<file path="config.mk">
export PLATFORM = asap7
export DESIGN_NAME = rf_scan_controller
export DESIGN_NICKNAME = d
export VERILOG_FILES = /design/src/rtl/rf_scan_controller.sv
export SDC_FILE = /design/constraint.sdc
export NUM_CORES = 1
export LEC_CHECK = 0
export ABC_AREA = 1
export BUFFER_PORTS_ARGS = -buffer_cell BUFx2_ASAP7_75t_R
export CAP_MARGIN = 15
export CELL_PAD_IN_SITES_DETAIL_PLACEMENT = 1
export CELL_PAD_IN_SITES_GLOBAL_PLACEMENT = 1
export CORE_ASPECT_RATIO = 0.5
export CORE_MARGIN = 1
export CORE_UTILIZATION = 44
export CORNER = BC
export DETAILED_ROUTE_END_ITERATION = 6
export PLACE_DENSITY = 0.91
export SYNTH_ARGS = -nofsm -noshare
export SYNTH_HDL_FRONTEND = slang
export SYNTH_SLANG_ARGS = --single-unit
</file>
<file path="constraint.sdc">
# times in ps, capacitances in fF
create_clock -name clk -period 520 [get_ports clk]
set_clock_uncertainty 20 [all_clocks]
set_input_delay 52 -clock clk [delete_from_list [all_inputs] [get_ports clk]]
set_output_delay 52 -clock clk [all_outputs]
set_load 0.5 [all_outputs]
</file>
<file path="src/rtl/rf_scan_controller.sv">
// rf_scan_controller
// Walks every output row and every column group of one feature map.
// For each group it presents row/column to the receptive-field selector,
// pulses conv_start, and waits for conv_done. It then holds the result group
// on a valid/ready interface until downstream accepts it.
// A full scan issues OH * ceil(OW/NUM_UNITS) groups and then ends with a
// single done pulse.

module rf_scan_controller #(
  parameter int H         = 32,
  parameter int W         = 32,
  parameter int Size      = 5,
  parameter int NUM_UNITS = 14
) (
  input  logic       clk,
  input  logic       reset_n,
  input  logic       start,
  output logic [7:0] row,
  output logic [7:0] column,
  output logic       conv_start,
  input  logic       conv_done,
  output logic       out_valid,
  input  logic       out_ready,
  output logic [7:0] out_row,
  output logic [7:0] out_col,
  output logic [7:0] out_count,
  output logic       busy,
  output logic       done
);

  // Output map geometry
  localparam int OH = H - Size + 1;
  localparam int OW = W - Size + 1;

  // 9-bit copies of the constants. Column arithmetic runs at this width so
  // that column + NUM_UNITS cannot wrap when the map is up to 256 wide.
  localparam logic [8:0] OW9       = 9'(OW);
  localparam logic [8:0] LAST_ROW9 = 9'(OH - 1);
  localparam logic [8:0] NU9       = 9'(NUM_UNITS);

  // Reject geometries that the 8-bit row/column ports cannot represent, and
  // unit counts that cannot tile the output width.
  if (Size > H || Size > W || H > 256 || W > 256 ||
      NUM_UNITS < 1 || NUM_UNITS > OW) begin : g_bad_params
    $error("rf_scan_controller: illegal parameters H=%0d W=%0d Size=%0d NUM_UNITS=%0d",
           H, W, Size, NUM_UNITS);
  end

  typedef enum logic [2:0] {
    IDLE,
    ISSUE,
    WAIT_CONV,
    OUTPUT,
    FINISH
  } state_t;

  state_t state;
  state_t state_next;

  // Datapath decisions, all at 9 bits
  logic [8:0] col_next9;
  logic [8:0] remain9;
  logic       more_cols;
  logic       more_rows;
  logic       accept_start;
  logic       take_result;
  logic       xfer;

  assign col_next9    = {1'b0, column} + NU9;
  assign remain9      = OW9 - {1'b0, column};
  assign more_cols    = (col_next9 < OW9);
  assign more_rows    = ({1'b0, row} < LAST_ROW9);
  assign accept_start = (state == IDLE) && start;
  assign take_result  = (state == WAIT_CONV) && conv_done;
  assign xfer         = (state == OUTPUT) && out_ready;

  // State register
  // NOTE: sequential state is updated with non-blocking assignments only, so
  // every flop samples the values from before the clock edge.
  always_ff @(posedge clk or negedge reset_n) begin
    if (!reset_n) begin
      state <= IDLE;
    end else begin
      state <= state_next;
    end
  end

  // Next-state logic and the state-decoded control outputs
  // NOTE: every signal assigned here gets a default value first, so no path
  // through the case statement can leave it unassigned and infer a latch.
  always_comb begin
    state_next = state;
    conv_start = 1'b0;
    out_valid  = 1'b0;
    busy       = 1'b1;
    done       = 1'b0;
    case (state)
      IDLE: begin
        busy = 1'b0;
        if (start) begin
          state_next = ISSUE;
        end
      end
      ISSUE: begin
        // conv_done is deliberately not looked at here
        conv_start = 1'b1;
        state_next = WAIT_CONV;
      end
      WAIT_CONV: begin
        if (conv_done) begin
          state_next = OUTPUT;
        end
      end
      OUTPUT: begin
        out_valid = 1'b1;
        if (out_ready) begin
          state_next = (more_cols || more_rows) ? ISSUE : FINISH;
        end
      end
      FINISH: begin
        // start is ignored here; a new scan can begin in the following IDLE
        done       = 1'b1;
        state_next = IDLE;
      end
      default: begin
        busy       = 1'b0;
        state_next = IDLE;
      end
    endcase
  end

  // Scan position. It moves only on start or on an accepted transfer, so the
  // selector sees a stable position from ISSUE through OUTPUT.
  always_ff @(posedge clk or negedge reset_n) begin
    if (!reset_n) begin
      row    <= '0;
      column <= '0;
    end else if (accept_start) begin
      row    <= '0;
      column <= '0;
    end else if (xfer) begin
      if (more_cols) begin
        column <= col_next9[7:0];
      end else if (more_rows) begin
        column <= '0;
        row    <= row + 8'd1;
      end else begin
        // Last group accepted; return to the origin for the next scan
        column <= '0;
        row    <= '0;
      end
    end
  end

  // Result descriptor, captured on conv completion and held through OUTPUT
  always_ff @(posedge clk or negedge reset_n) begin
    if (!reset_n) begin
      out_row   <= '0;
      out_col   <= '0;
      out_count <= '0;
    end else if (take_result) begin
      out_row   <= row;
      out_col   <= column;
      // The final group of a row may have fewer lanes than NUM_UNITS
      out_count <= (remain9 < NU9) ? remain9[7:0] : NU9[7:0];
    end
  end

endmodule
</file>
==> results of run 1 <==
power breakdown:
| part | total [uW] | switching, uW | leakage (uW) | internal, uW |
|---|---|---|---|---|
| clock | 31.5 | 22.5 | 0.000179 | 9.08 |
| combinational | 223 | 122 | 0.00968 | 102 |
| sequential | 137 | 35.6 | 0.00266 | 102 |
through the flow:
step	utilization [%]	worst slack, ps	std cells	cell area (um2)
after global routing	53.53	244.8	272	26.97
after global placement	52.81	283.9	267	26.61
after CTS	53.39	253.5	271	26.90
after floorplan	-	314.9	228	25.63
final	53.53	252.8	272	26.97
after detailed placement	52.81	274.3	267	26.61
flip-flops by register name (all words and copies together) (netlist names):
| signal | cells |
|---|---|
| out_col | 4 |
| row | 5 |
| state | 3 |
| column | 4 |
| out_row | 5 |
| out_count | 3 |
routing by layer:
metal  share of wire, %  routed length (um)  up-vias  GRT usage, %
M1                    -                   -      600             -
M2                   40                 166      804         12.90
M3                   44                 185       79         11.73
M4                   10                  43       23         2.986
M5                  5.3                  22        0         1.871
M6                    0                   0        0             0
M7                    0                   0        -             0
layout by cell type, fill, tap and decap left out, drive strengths merged, types with 3 or more instances in the layout:
master	netlist	routed
AO21	12	12
AOI21	5	5
BUF	26	33
DFFASRHQN	24	24
INV	33	34
NAND2	28	28
NAND3	3	3
NOR2	22	22
OAI21	14	14
TIEHI	1	24
TIELO	1	19
XOR2	6	6
cell families after synthesis:
logic type      count (synthesis)  share of synthesized area (%)
other cells                     2                         0.3670
compound gates                 34                          15.35
buf+inv                        59                          15.66
simple gates                   62                          26.42
xor+xnor                        6                          4.037
flops                          24                          38.17
path summary, 6_finish.rpt:
path / endpoint / slack [ps] / cells past startpoint
worst min register to register: out_count[1] / 21 / 1
max in group asynchronous: out_count[2] / 445 / 2
worst max-delay path: conv_start / 253 / 4
worst min-delay path: state[1] / 11 / 2
min in group clk: state[0] / 13 / 3
worst max register to register: out_count[1] / 266 / 5
layout make-up:
type / instances / area share, %
Tap cell: 36 / 3.892
Clock inverter: 1 / 0.2703
Multi-Input combinational cell: 102 / 40.49
Clock buffer: 3 / 0.8108
Sequential cell: 24 / 33.73
Timing Repair Buffer: 30 / 8.108
Inverter: 33 / 5.730
Tie cell: 43 / 6.973
==> flow_metrics.tcl, run 1 <==
set metrics [dict create \
    rsz0062_at_grt "false" \
    cp_data_required_time_ps 448 \
    drt_iter0_markers 47 \
    synth_cells 187 \
    cts_resized 0 \
    synthDistinctLibCells 25 \
    p_per_area_nw_per_um2 14550 \
    yosysTopAreaCellShare_pct 38.17 \
    ys_seq_area_share_pct 38.17 \
    drive_above_1_share_pct 23.31 \
    slew-limit-headroom_pct 73.83 \
    clk_latency_ps 38 \
    initial_core_util_pct 47.31 \
    reg2reg_from "state[0]" \
    setup_tns_ps 0 \
    crit_path_start "state[0]" \
    yosys_warnings 1 \
    crit_fanout 7 \
    arrival_ps 195 \
    clockBufferDepth 2 \
    cts_setup_buffers 0 \
    max_stage_delay_ps 70 \
    hpwl_um 342.9 \
    grt_pass1_wl_um 689 \
    cp_top_family "flip-flops" \
    fmax_mhz 3743 \
    areaGrowthSynthToFinish_pct 13.15 \
    holdWs_ps 11.37 \
    row_count 18 \
    max_cap_viol_count 0 \
    crit_slowest_cell "DFFASRHQNx1" \
    crit_type "reg2out" \
    cp-start-kind "flip-flop" \
    synthArstFlopShare_pct 100.0 \
    cts_made_buffers 3 \
    hold_buffers 0 \
    die_w_um 12.41 \
    setup_viol 0 \
    tightest_slew_ps 83.74 \
    track_usage_pct 6.005 \
    design.core.area_um2 50.39 \
    p_leak_uw 0.01252 \
    total_power_uw 392.3 \
    multi_input_area_um2 10.92 \
    die_h_um 7.205 \
    io_buffers 29 \
    period_share_pct 51.38 \
    synth_area_um2 23.84 \
    grt_max_degree 25 \
    yosys.area.top_type "DFFASRHQNx1" \
    drt_first_pass_iters 3 \
    seqCellArea_um2 9.098 \
    tritoncts "done" \
    wl_per_cell_um 1.529 \
    avgSynthCellArea_um2 0.1275 \
    yosysMostFrequentCell "INVx1" \
    num_io_pins 49 \
    yosys_most_used_dff "DFFASRHQNx1" \
    status "finished clean" \
    htreeDepth 1 \
    crit_path_end_kind "primary output" \
    cts_root_buf "BUFx2" \
    cp_cell_sequence "INVx1 > NAND2x1 > NOR2x1 > BUFx2" \
    viasPerCell 5.537 \
    globalplace.congestion 0.5031 \
    fin_crit_ps 267.2 \
    synthTopCellsByArea "DFFASRHQNx1, NAND2x1, NOR2x1" \
    synth_commonest_cells "INVx1, NAND2x1, DFFASRHQNx1" \
    path_buf_inv 2 \
    fillers 384 \
    drt_wl_total_um 416 \
    cts_sinks 24 \
    fin_nets 242 \
    postRouteAntennaNets 0 \
    clkTransAtPathRegs_ps 32 \
    hold_violations 0 \
    vias 1506 \
    antennaDiodeCount 0 \
    hold_path.class "in2async" \
    ys_ff_latch 24 \
    drv_slew 0 \
    grt_pass1_vias 1519 \
    die_area_um2 89.41 \
    gr-total-overflow 0 \
    drc 0 \
    vdd_ir_drop_max_v 0.004228 \
]
Power figures use the tool's default switching activity.
==> inputs of run 2 (changes only) <==
--- a/config.mk
+++ b/config.mk
@@ -5,17 +5,17 @@
 export SDC_FILE = /design/constraint.sdc
 export NUM_CORES = 1
 export LEC_CHECK = 0
-export ABC_AREA = 1
+export ABC_AREA = 0
 export BUFFER_PORTS_ARGS = -buffer_cell BUFx2_ASAP7_75t_R
 export CAP_MARGIN = 15
 export CELL_PAD_IN_SITES_DETAIL_PLACEMENT = 1
 export CELL_PAD_IN_SITES_GLOBAL_PLACEMENT = 1
 export CORE_ASPECT_RATIO = 0.5
 export CORE_MARGIN = 1
-export CORE_UTILIZATION = 44
+export CORE_UTILIZATION = 40
 export CORNER = BC
 export DETAILED_ROUTE_END_ITERATION = 6
-export PLACE_DENSITY = 0.91
+export PLACE_DENSITY = 0.85
 export SYNTH_ARGS = -nofsm -noshare
 export SYNTH_HDL_FRONTEND = slang
 export SYNTH_SLANG_ARGS = --single-unit
==> constraint.sdc (replaced) <==
# times in ps, capacitances in fF
create_clock -name clk -period 250 [get_ports clk]
set_clock_uncertainty 20 [all_clocks]
set_input_delay 25 -clock clk [delete_from_list [all_inputs] [get_ports clk]]
set_output_delay 25 -clock clk [all_outputs]
set_load 0.5 [all_outputs]
==> flow_metrics.tcl, run 2 <==
set metrics [dict create \
    status "finished clean" \
    viasPerCell 5.981 \
    instances_no_fill 268 \
    cts_setup_buffers 0 \
    htreeDepth 1 \
    track_usage_pct 6.399 \
    reg2reg_from "state[0]" \
    wl_m4_um 51 \
    vias 1603 \
    wl_per_cell_um 1.728 \
    hold_violations 0 \
    p_per_area_nw_per_um2 35010 \
    synth_area_um2 23.05 \
    avgSynthCellArea_um2 0.1281 \
    wl_m3_um 211 \
    yosys_most_used_dff "DFFASRHQNx1" \
    cts_root_buf "BUFx4" \
    globalplace.congestion 0.5247 \
    period_share_pct 85.07 \
    tightest_slew_ps 78.64 \
    cp-start-kind "flip-flop" \
    dp.cells 259 \
    setup_tns_ps 0 \
    cts_sinks 24 \
    yosys_warnings 1 \
    setup_viol 0 \
    switching_power_uw 358.7 \
    postRouteAntennaNets 0 \
    cts_resized 0 \
    clockBufferDepth 2 \
    cts_made_buffers 3 \
    final_util_pct 48.22 \
    cp_data_required_time_ps 266 \
    fin_nets 236 \
    power_frac_clock_pct 9.7 \
    synthArstFlopShare_pct 100.0 \
    arrival_ps 229 \
    drt_first_pass_iters 2 \
    yosysTopAreaCellShare_pct 39.47 \
    hpwl_um 357.2 \
    switching_share_pct 38.73 \
    hold_buffers 4 \
    hold_end "state[2]" \
    die_w_um 12.74 \
    internal-power_uw 567.4 \
    reg2reg_setup_slack_ps 37 \
    min-delay-start "conv_done" \
    drt_wl_total_um 463 \
    fmax_mhz 4702 \
    synthDistinctLibCells 33 \
    gr-total-overflow 0 \
    row_count 19 \
    die_h_um 7.368 \
    grt_pass1_wl_um 762 \
    p_comb_share_pct 56.2 \
    ys_ff_latch 24 \
    r2r_cells 4 \
    clk_latency_ps 40 \
    hold_path.class "in2reg" \
    max_cap_viol_count 0 \
    slew-limit-headroom_pct 75.43 \
    drive_above_1_share_pct 33.91 \
    crit_path_end_kind "flip-flop" \
    initial_core_util_pct 42.03 \
    p_seq_share_pct 34.0 \
    tritoncts "done" \
    top_regs "out_row (5), row (5)" \
    io_buffers 29 \
    ys_seq_area_share_pct 39.47 \
    yosys.area.top_type "DFFASRHQNx1" \
    final_common_cell "BUFx2" \
    grt_pass1_vias 1628 \
    clkTransAtPathRegs_ps 19 \
    drc 0 \
    num_io_pins 49 \
    wirelength_m2_um 177 \
    final_cell_area_um2 26.45 \
    crit_type "reg2reg" \
    whs_path_depth 4 \
    synthTopCellsByArea "DFFASRHQNx1, BUFx2, OA21x2" \
    drv_slew 0 \
    grt_max_degree 25 \
    antennaDiodeCount 0 \
    reg2reg_to "column[4]" \
    placed_area_um2 25.60 \
    drt_iter0_markers 34 \
    areaGrowthSynthToFinish_pct 14.74 \
    fin_crit_ps 212.7 \
    rsz0062_at_grt "false" \
    design.core.area_um2 54.85 \
    synth_commonest_cells "BUFx2, INVx1, DFFASRHQNx1" \
    final_cell_mix "BUFx2, INVx1, DFFASRHQNx1, TIEHIx1, TIELOx1" \
    vdd_ir_drop_max_v 0.01000 \
    die_area_um2 93.83 \
    p_leak_uw 0.01341 \
    synth_cells 180 \
    crit_fanout 11 \
]
## run 2: changes by cell type after synthesis, sizes merged, moves of 4 or more
cell	previous run	this run
NOR2	22	5
OA21	1	18
NAND2	28	14
OAI21	14	2
OR3	2	9
BUF	26	32
INV	33	27
XOR2	6	0
AND3	0	5
AO21	12	7
OA211	0	4
OR2	1	5
## run 2: cell families (layout without fill, tap and decap cells)
group	after synthesis	in the layout	synth area share (%)
buffers and inverters	59	68	16.95
AND/OR/NAND/NOR	54	54	22.96
AO/OA/AOI/OAI	38	38	18.28
flip-flops	24	24	39.47
other	2	43	0.3795
XOR/XNOR	2	2	1.392
adder cells (fa/ha/maj)	1	1	0.5693
## run 2: layer usage
| layer | global-route usage, % | up-vias | part of all wire [%] |
|---|---|---|---|
| M7 | 0 | - | 0 |
| M5 | 2.257 | 0 | 4.8 |
| M4 | 3.314 | 24 | 11 |
| M1 | - | 625 | - |
| M2 | 13.18 | 859 | 38 |
| M6 | 0 | 0 | 0 |
| M3 | 12.64 | 95 | 46 |
## run 2: worst max-delay path by stage
stage,cells after the start,from,endpoint,slack (ps)
floorplan,7,state[0],row[4],50
global placement,4,state[0],column[4],44
detailed placement,4,state[0],row[3],40
CTS,4,state[0],column[4],38
global route,4,state[0],row[3],30
finish,4,state[0],column[4],37
## run 2: area by class of cell
cell class                      count  area [um2]
Tie cell                           43       1.881
Fill cell                         410       28.40
Multi-Input combinational cell     95       9.958
Timing Repair Buffer               37       2.741
Sequential cell                    24       9.098
Tap cell                           38       1.108
Inverter                           27       1.181
Clock buffer                        4      0.4811
## run 2: metrics by stage
stage	power [uW]	setup WS, ps	hold WS, ps
floorplan	759.7	49.71	-11.90
global placement	833.4	44.25	18.22
detailed placement	841.1	39.53	18.68
CTS	931.1	37.71	0.1459
global route	963.1	30.49	5.166
finish	926.1	37.33	4.782
## run 2: critical path, stage by stage (launching register included)
cell	delay, ps
DFFASRHQNx1	45
AND4x1	47
AOI21x1	36
OR3x2	32
OA211x2	27
## run 2: power by group through the flow
stage / sequential (uW) / combinational (uW) / clock (uW)
after floorplan: 273 / 487 / 0
after global placement: 318 / 515 / 0
after detailed placement: 321 / 521 / 0
after CTS: 316 / 523 / 91.8
after global routing: 321 / 547 / 94.8
final: 315 / 521 / 90.3
==> inputs of run 3 (changes only) <==
--- a/config.mk
+++ b/config.mk
@@ -15,6 +15,7 @@
 export CORE_UTILIZATION = 40
 export CORNER = BC
 export DETAILED_ROUTE_END_ITERATION = 6
+export HOLD_SLACK_MARGIN = 15.0
 export PLACE_DENSITY = 0.85
 export SYNTH_ARGS = -nofsm -noshare
 export SYNTH_HDL_FRONTEND = slang
==> flow_metrics.tcl, run 3 (synthesis gave the netlist of run 2 again) <==
set metrics [dict create \
    vias 1620 \
    period_share_pct 85.26 \
    track_usage_pct 6.523 \
    crit_slowest_cell "AND4x1" \
    reg2reg_from "state[0]" \
    fin_nets 240 \
    io_buffers 29 \
    final_cell_mix "BUFx2, INVx1, DFFASRHQNx1, TIEHIx1, TIELOx1" \
    setup_viol 0 \
    fin_crit_ps 213.1 \
    die_h_um 7.368 \
    cp_data_required_time_ps 266 \
    drt_wl_total_um 469 \
    wirelength_m2_um 178 \
    gr-total-overflow 0 \
    rsz0062_at_grt "false" \
    p_leak_uw 0.01359 \
    cts_resized 0 \
    cp-start-kind "flip-flop" \
    initial_core_util_pct 42.03 \
    cp_cell_sequence "AND4x1 > AOI21x1 > OR3x2 > OA211x2" \
    final_cell_area_um2 26.74 \
    final_common_cell "BUFx2" \
    cts_sinks 24 \
    whs_path_depth 5 \
    min-delay-start "conv_done" \
    clk_latency_ps 40 \
    path_buf_inv 0 \
    crit_type "reg2reg" \
    setup_tns_ps 0 \
    arrival_ps 229 \
    clockBufferDepth 2 \
    wl_m3_um 214 \
    p_per_area_nw_per_um2 34760 \
    cp_top_family "simple AND/OR/NAND/NOR gates" \
    grt_pass1_vias 1650 \
    num_io_pins 49 \
    status "finished clean" \
    max_stage_delay_ps 47 \
    areaGrowthSynthToFinish_pct 16.00 \
    crit_cells 4 \
    viasPerCell 5.956 \
    cts_made_buffers 3 \
    hold_end "state[2]" \
    globalplace.congestion 0.5247 \
    postRouteAntennaNets 0 \
    hold_path.class "in2reg" \
    design.core.area_um2 54.85 \
    crit_path_end_kind "flip-flop" \
    grt_pass1_wl_um 776 \
    hpwl_um 357.2 \
    drc 0 \
    drt_first_pass_iters 2 \
    vdd_ir_drop_max_v 0.01003 \
    max_cap_viol_count 0 \
    die_area_um2 93.83 \
    cts_root_buf "BUFx4" \
    row_count 19 \
    hold_violations 0 \
    clkTransAtPathRegs_ps 19 \
    slew-limit-headroom_pct 75.30 \
    r2r_cells 4 \
    drv_slew 0 \
    antennaDiodeCount 0 \
    top_regs "out_row (5), row (5)" \
    placed_area_um2 25.60 \
    drt_iter0_markers 27 \
    grt_max_degree 25 \
    wl_m4_um 51 \
    die_w_um 12.74 \
    reg2reg_to "column[4]" \
    reg2reg_setup_slack_ps 37 \
    fmax_mhz 4692 \
    tritoncts "done" \
    crit_fanout 11 \
    htreeDepth 1 \
    cts_setup_buffers 0 \
    tightest_slew_ps 79.05 \
    drive_above_1_share_pct 35.04 \
    wl_per_cell_um 1.724 \
]
run 3: layout make-up:
class | count | area, um2
Timing Repair Buffer | 41 | 3.033
Tie cell | 43 | 1.881
Clock buffer | 4 | 0.4811
Tap cell | 38 | 1.108
Inverter | 27 | 1.181
Sequential cell | 24 | 9.098
Multi-Input combinational cell | 95 | 9.958
Fill cell | 412 | 28.11
run 3: through the flow:
stage | std cells | worst slack, ps | hold WS [ps] | total power [uW] | utilization [%]
after floorplan | 221 | 49.71 | -11.90 | 759.7 | -
after global placement | 259 | 44.25 | 18.22 | 833.4 | 46.68
after detailed placement | 259 | 39.53 | 18.68 | 841.1 | 46.68
after CTS | 272 | 37.71 | 15.99 | 934.3 | 48.75
after global routing | 272 | 30.49 | 16.21 | 966.7 | 48.75
final | 272 | 36.86 | 16.64 | 929.4 | 48.75
run 3: repair_timing:
action | CTS | global route
endpoints found under the setup margin | 0 | 0
hold buffers | 9 | 0
hold endpoints to repair | 28 | 0
run 3: how the worst max path moves through the flow:
stage                  start   endpoint  slack [ps]
finish              state[0]  column[4]          37
global route        state[0]     row[3]          30
CTS                 state[0]  column[4]          38
detailed placement  state[0]     row[3]          40
global placement    state[0]  column[4]          44
floorplan           state[0]     row[4]          50
run 3: layer usage:
layer	vias to the layer above	track usage, %	share of wire, %
M1	633	-	-
M2	870	13.37	38
M3	93	13.00	46
M4	24	3.272	11
M5	0	2.354	5.1
M6	0	0	0
M7	-	0	0
run 3: worst min-delay path, cell delays in order:
cell and delay (ps):
BUFx2 10, BUFx2 13, INVx1 8, AOI211x1 16
AND5x1 18
run 3: power by group:
group / internal, uW / leakage (uW) / total, uW / switching, uW
sequential: 240 / 0.00291 / 315 / 74.8
combinational: 282 / 0.0103 / 524 / 242
clock: 46.9 / 0.000381 / 90.4 / 43.5
total: 570 / 0.0136 / 929 / 360
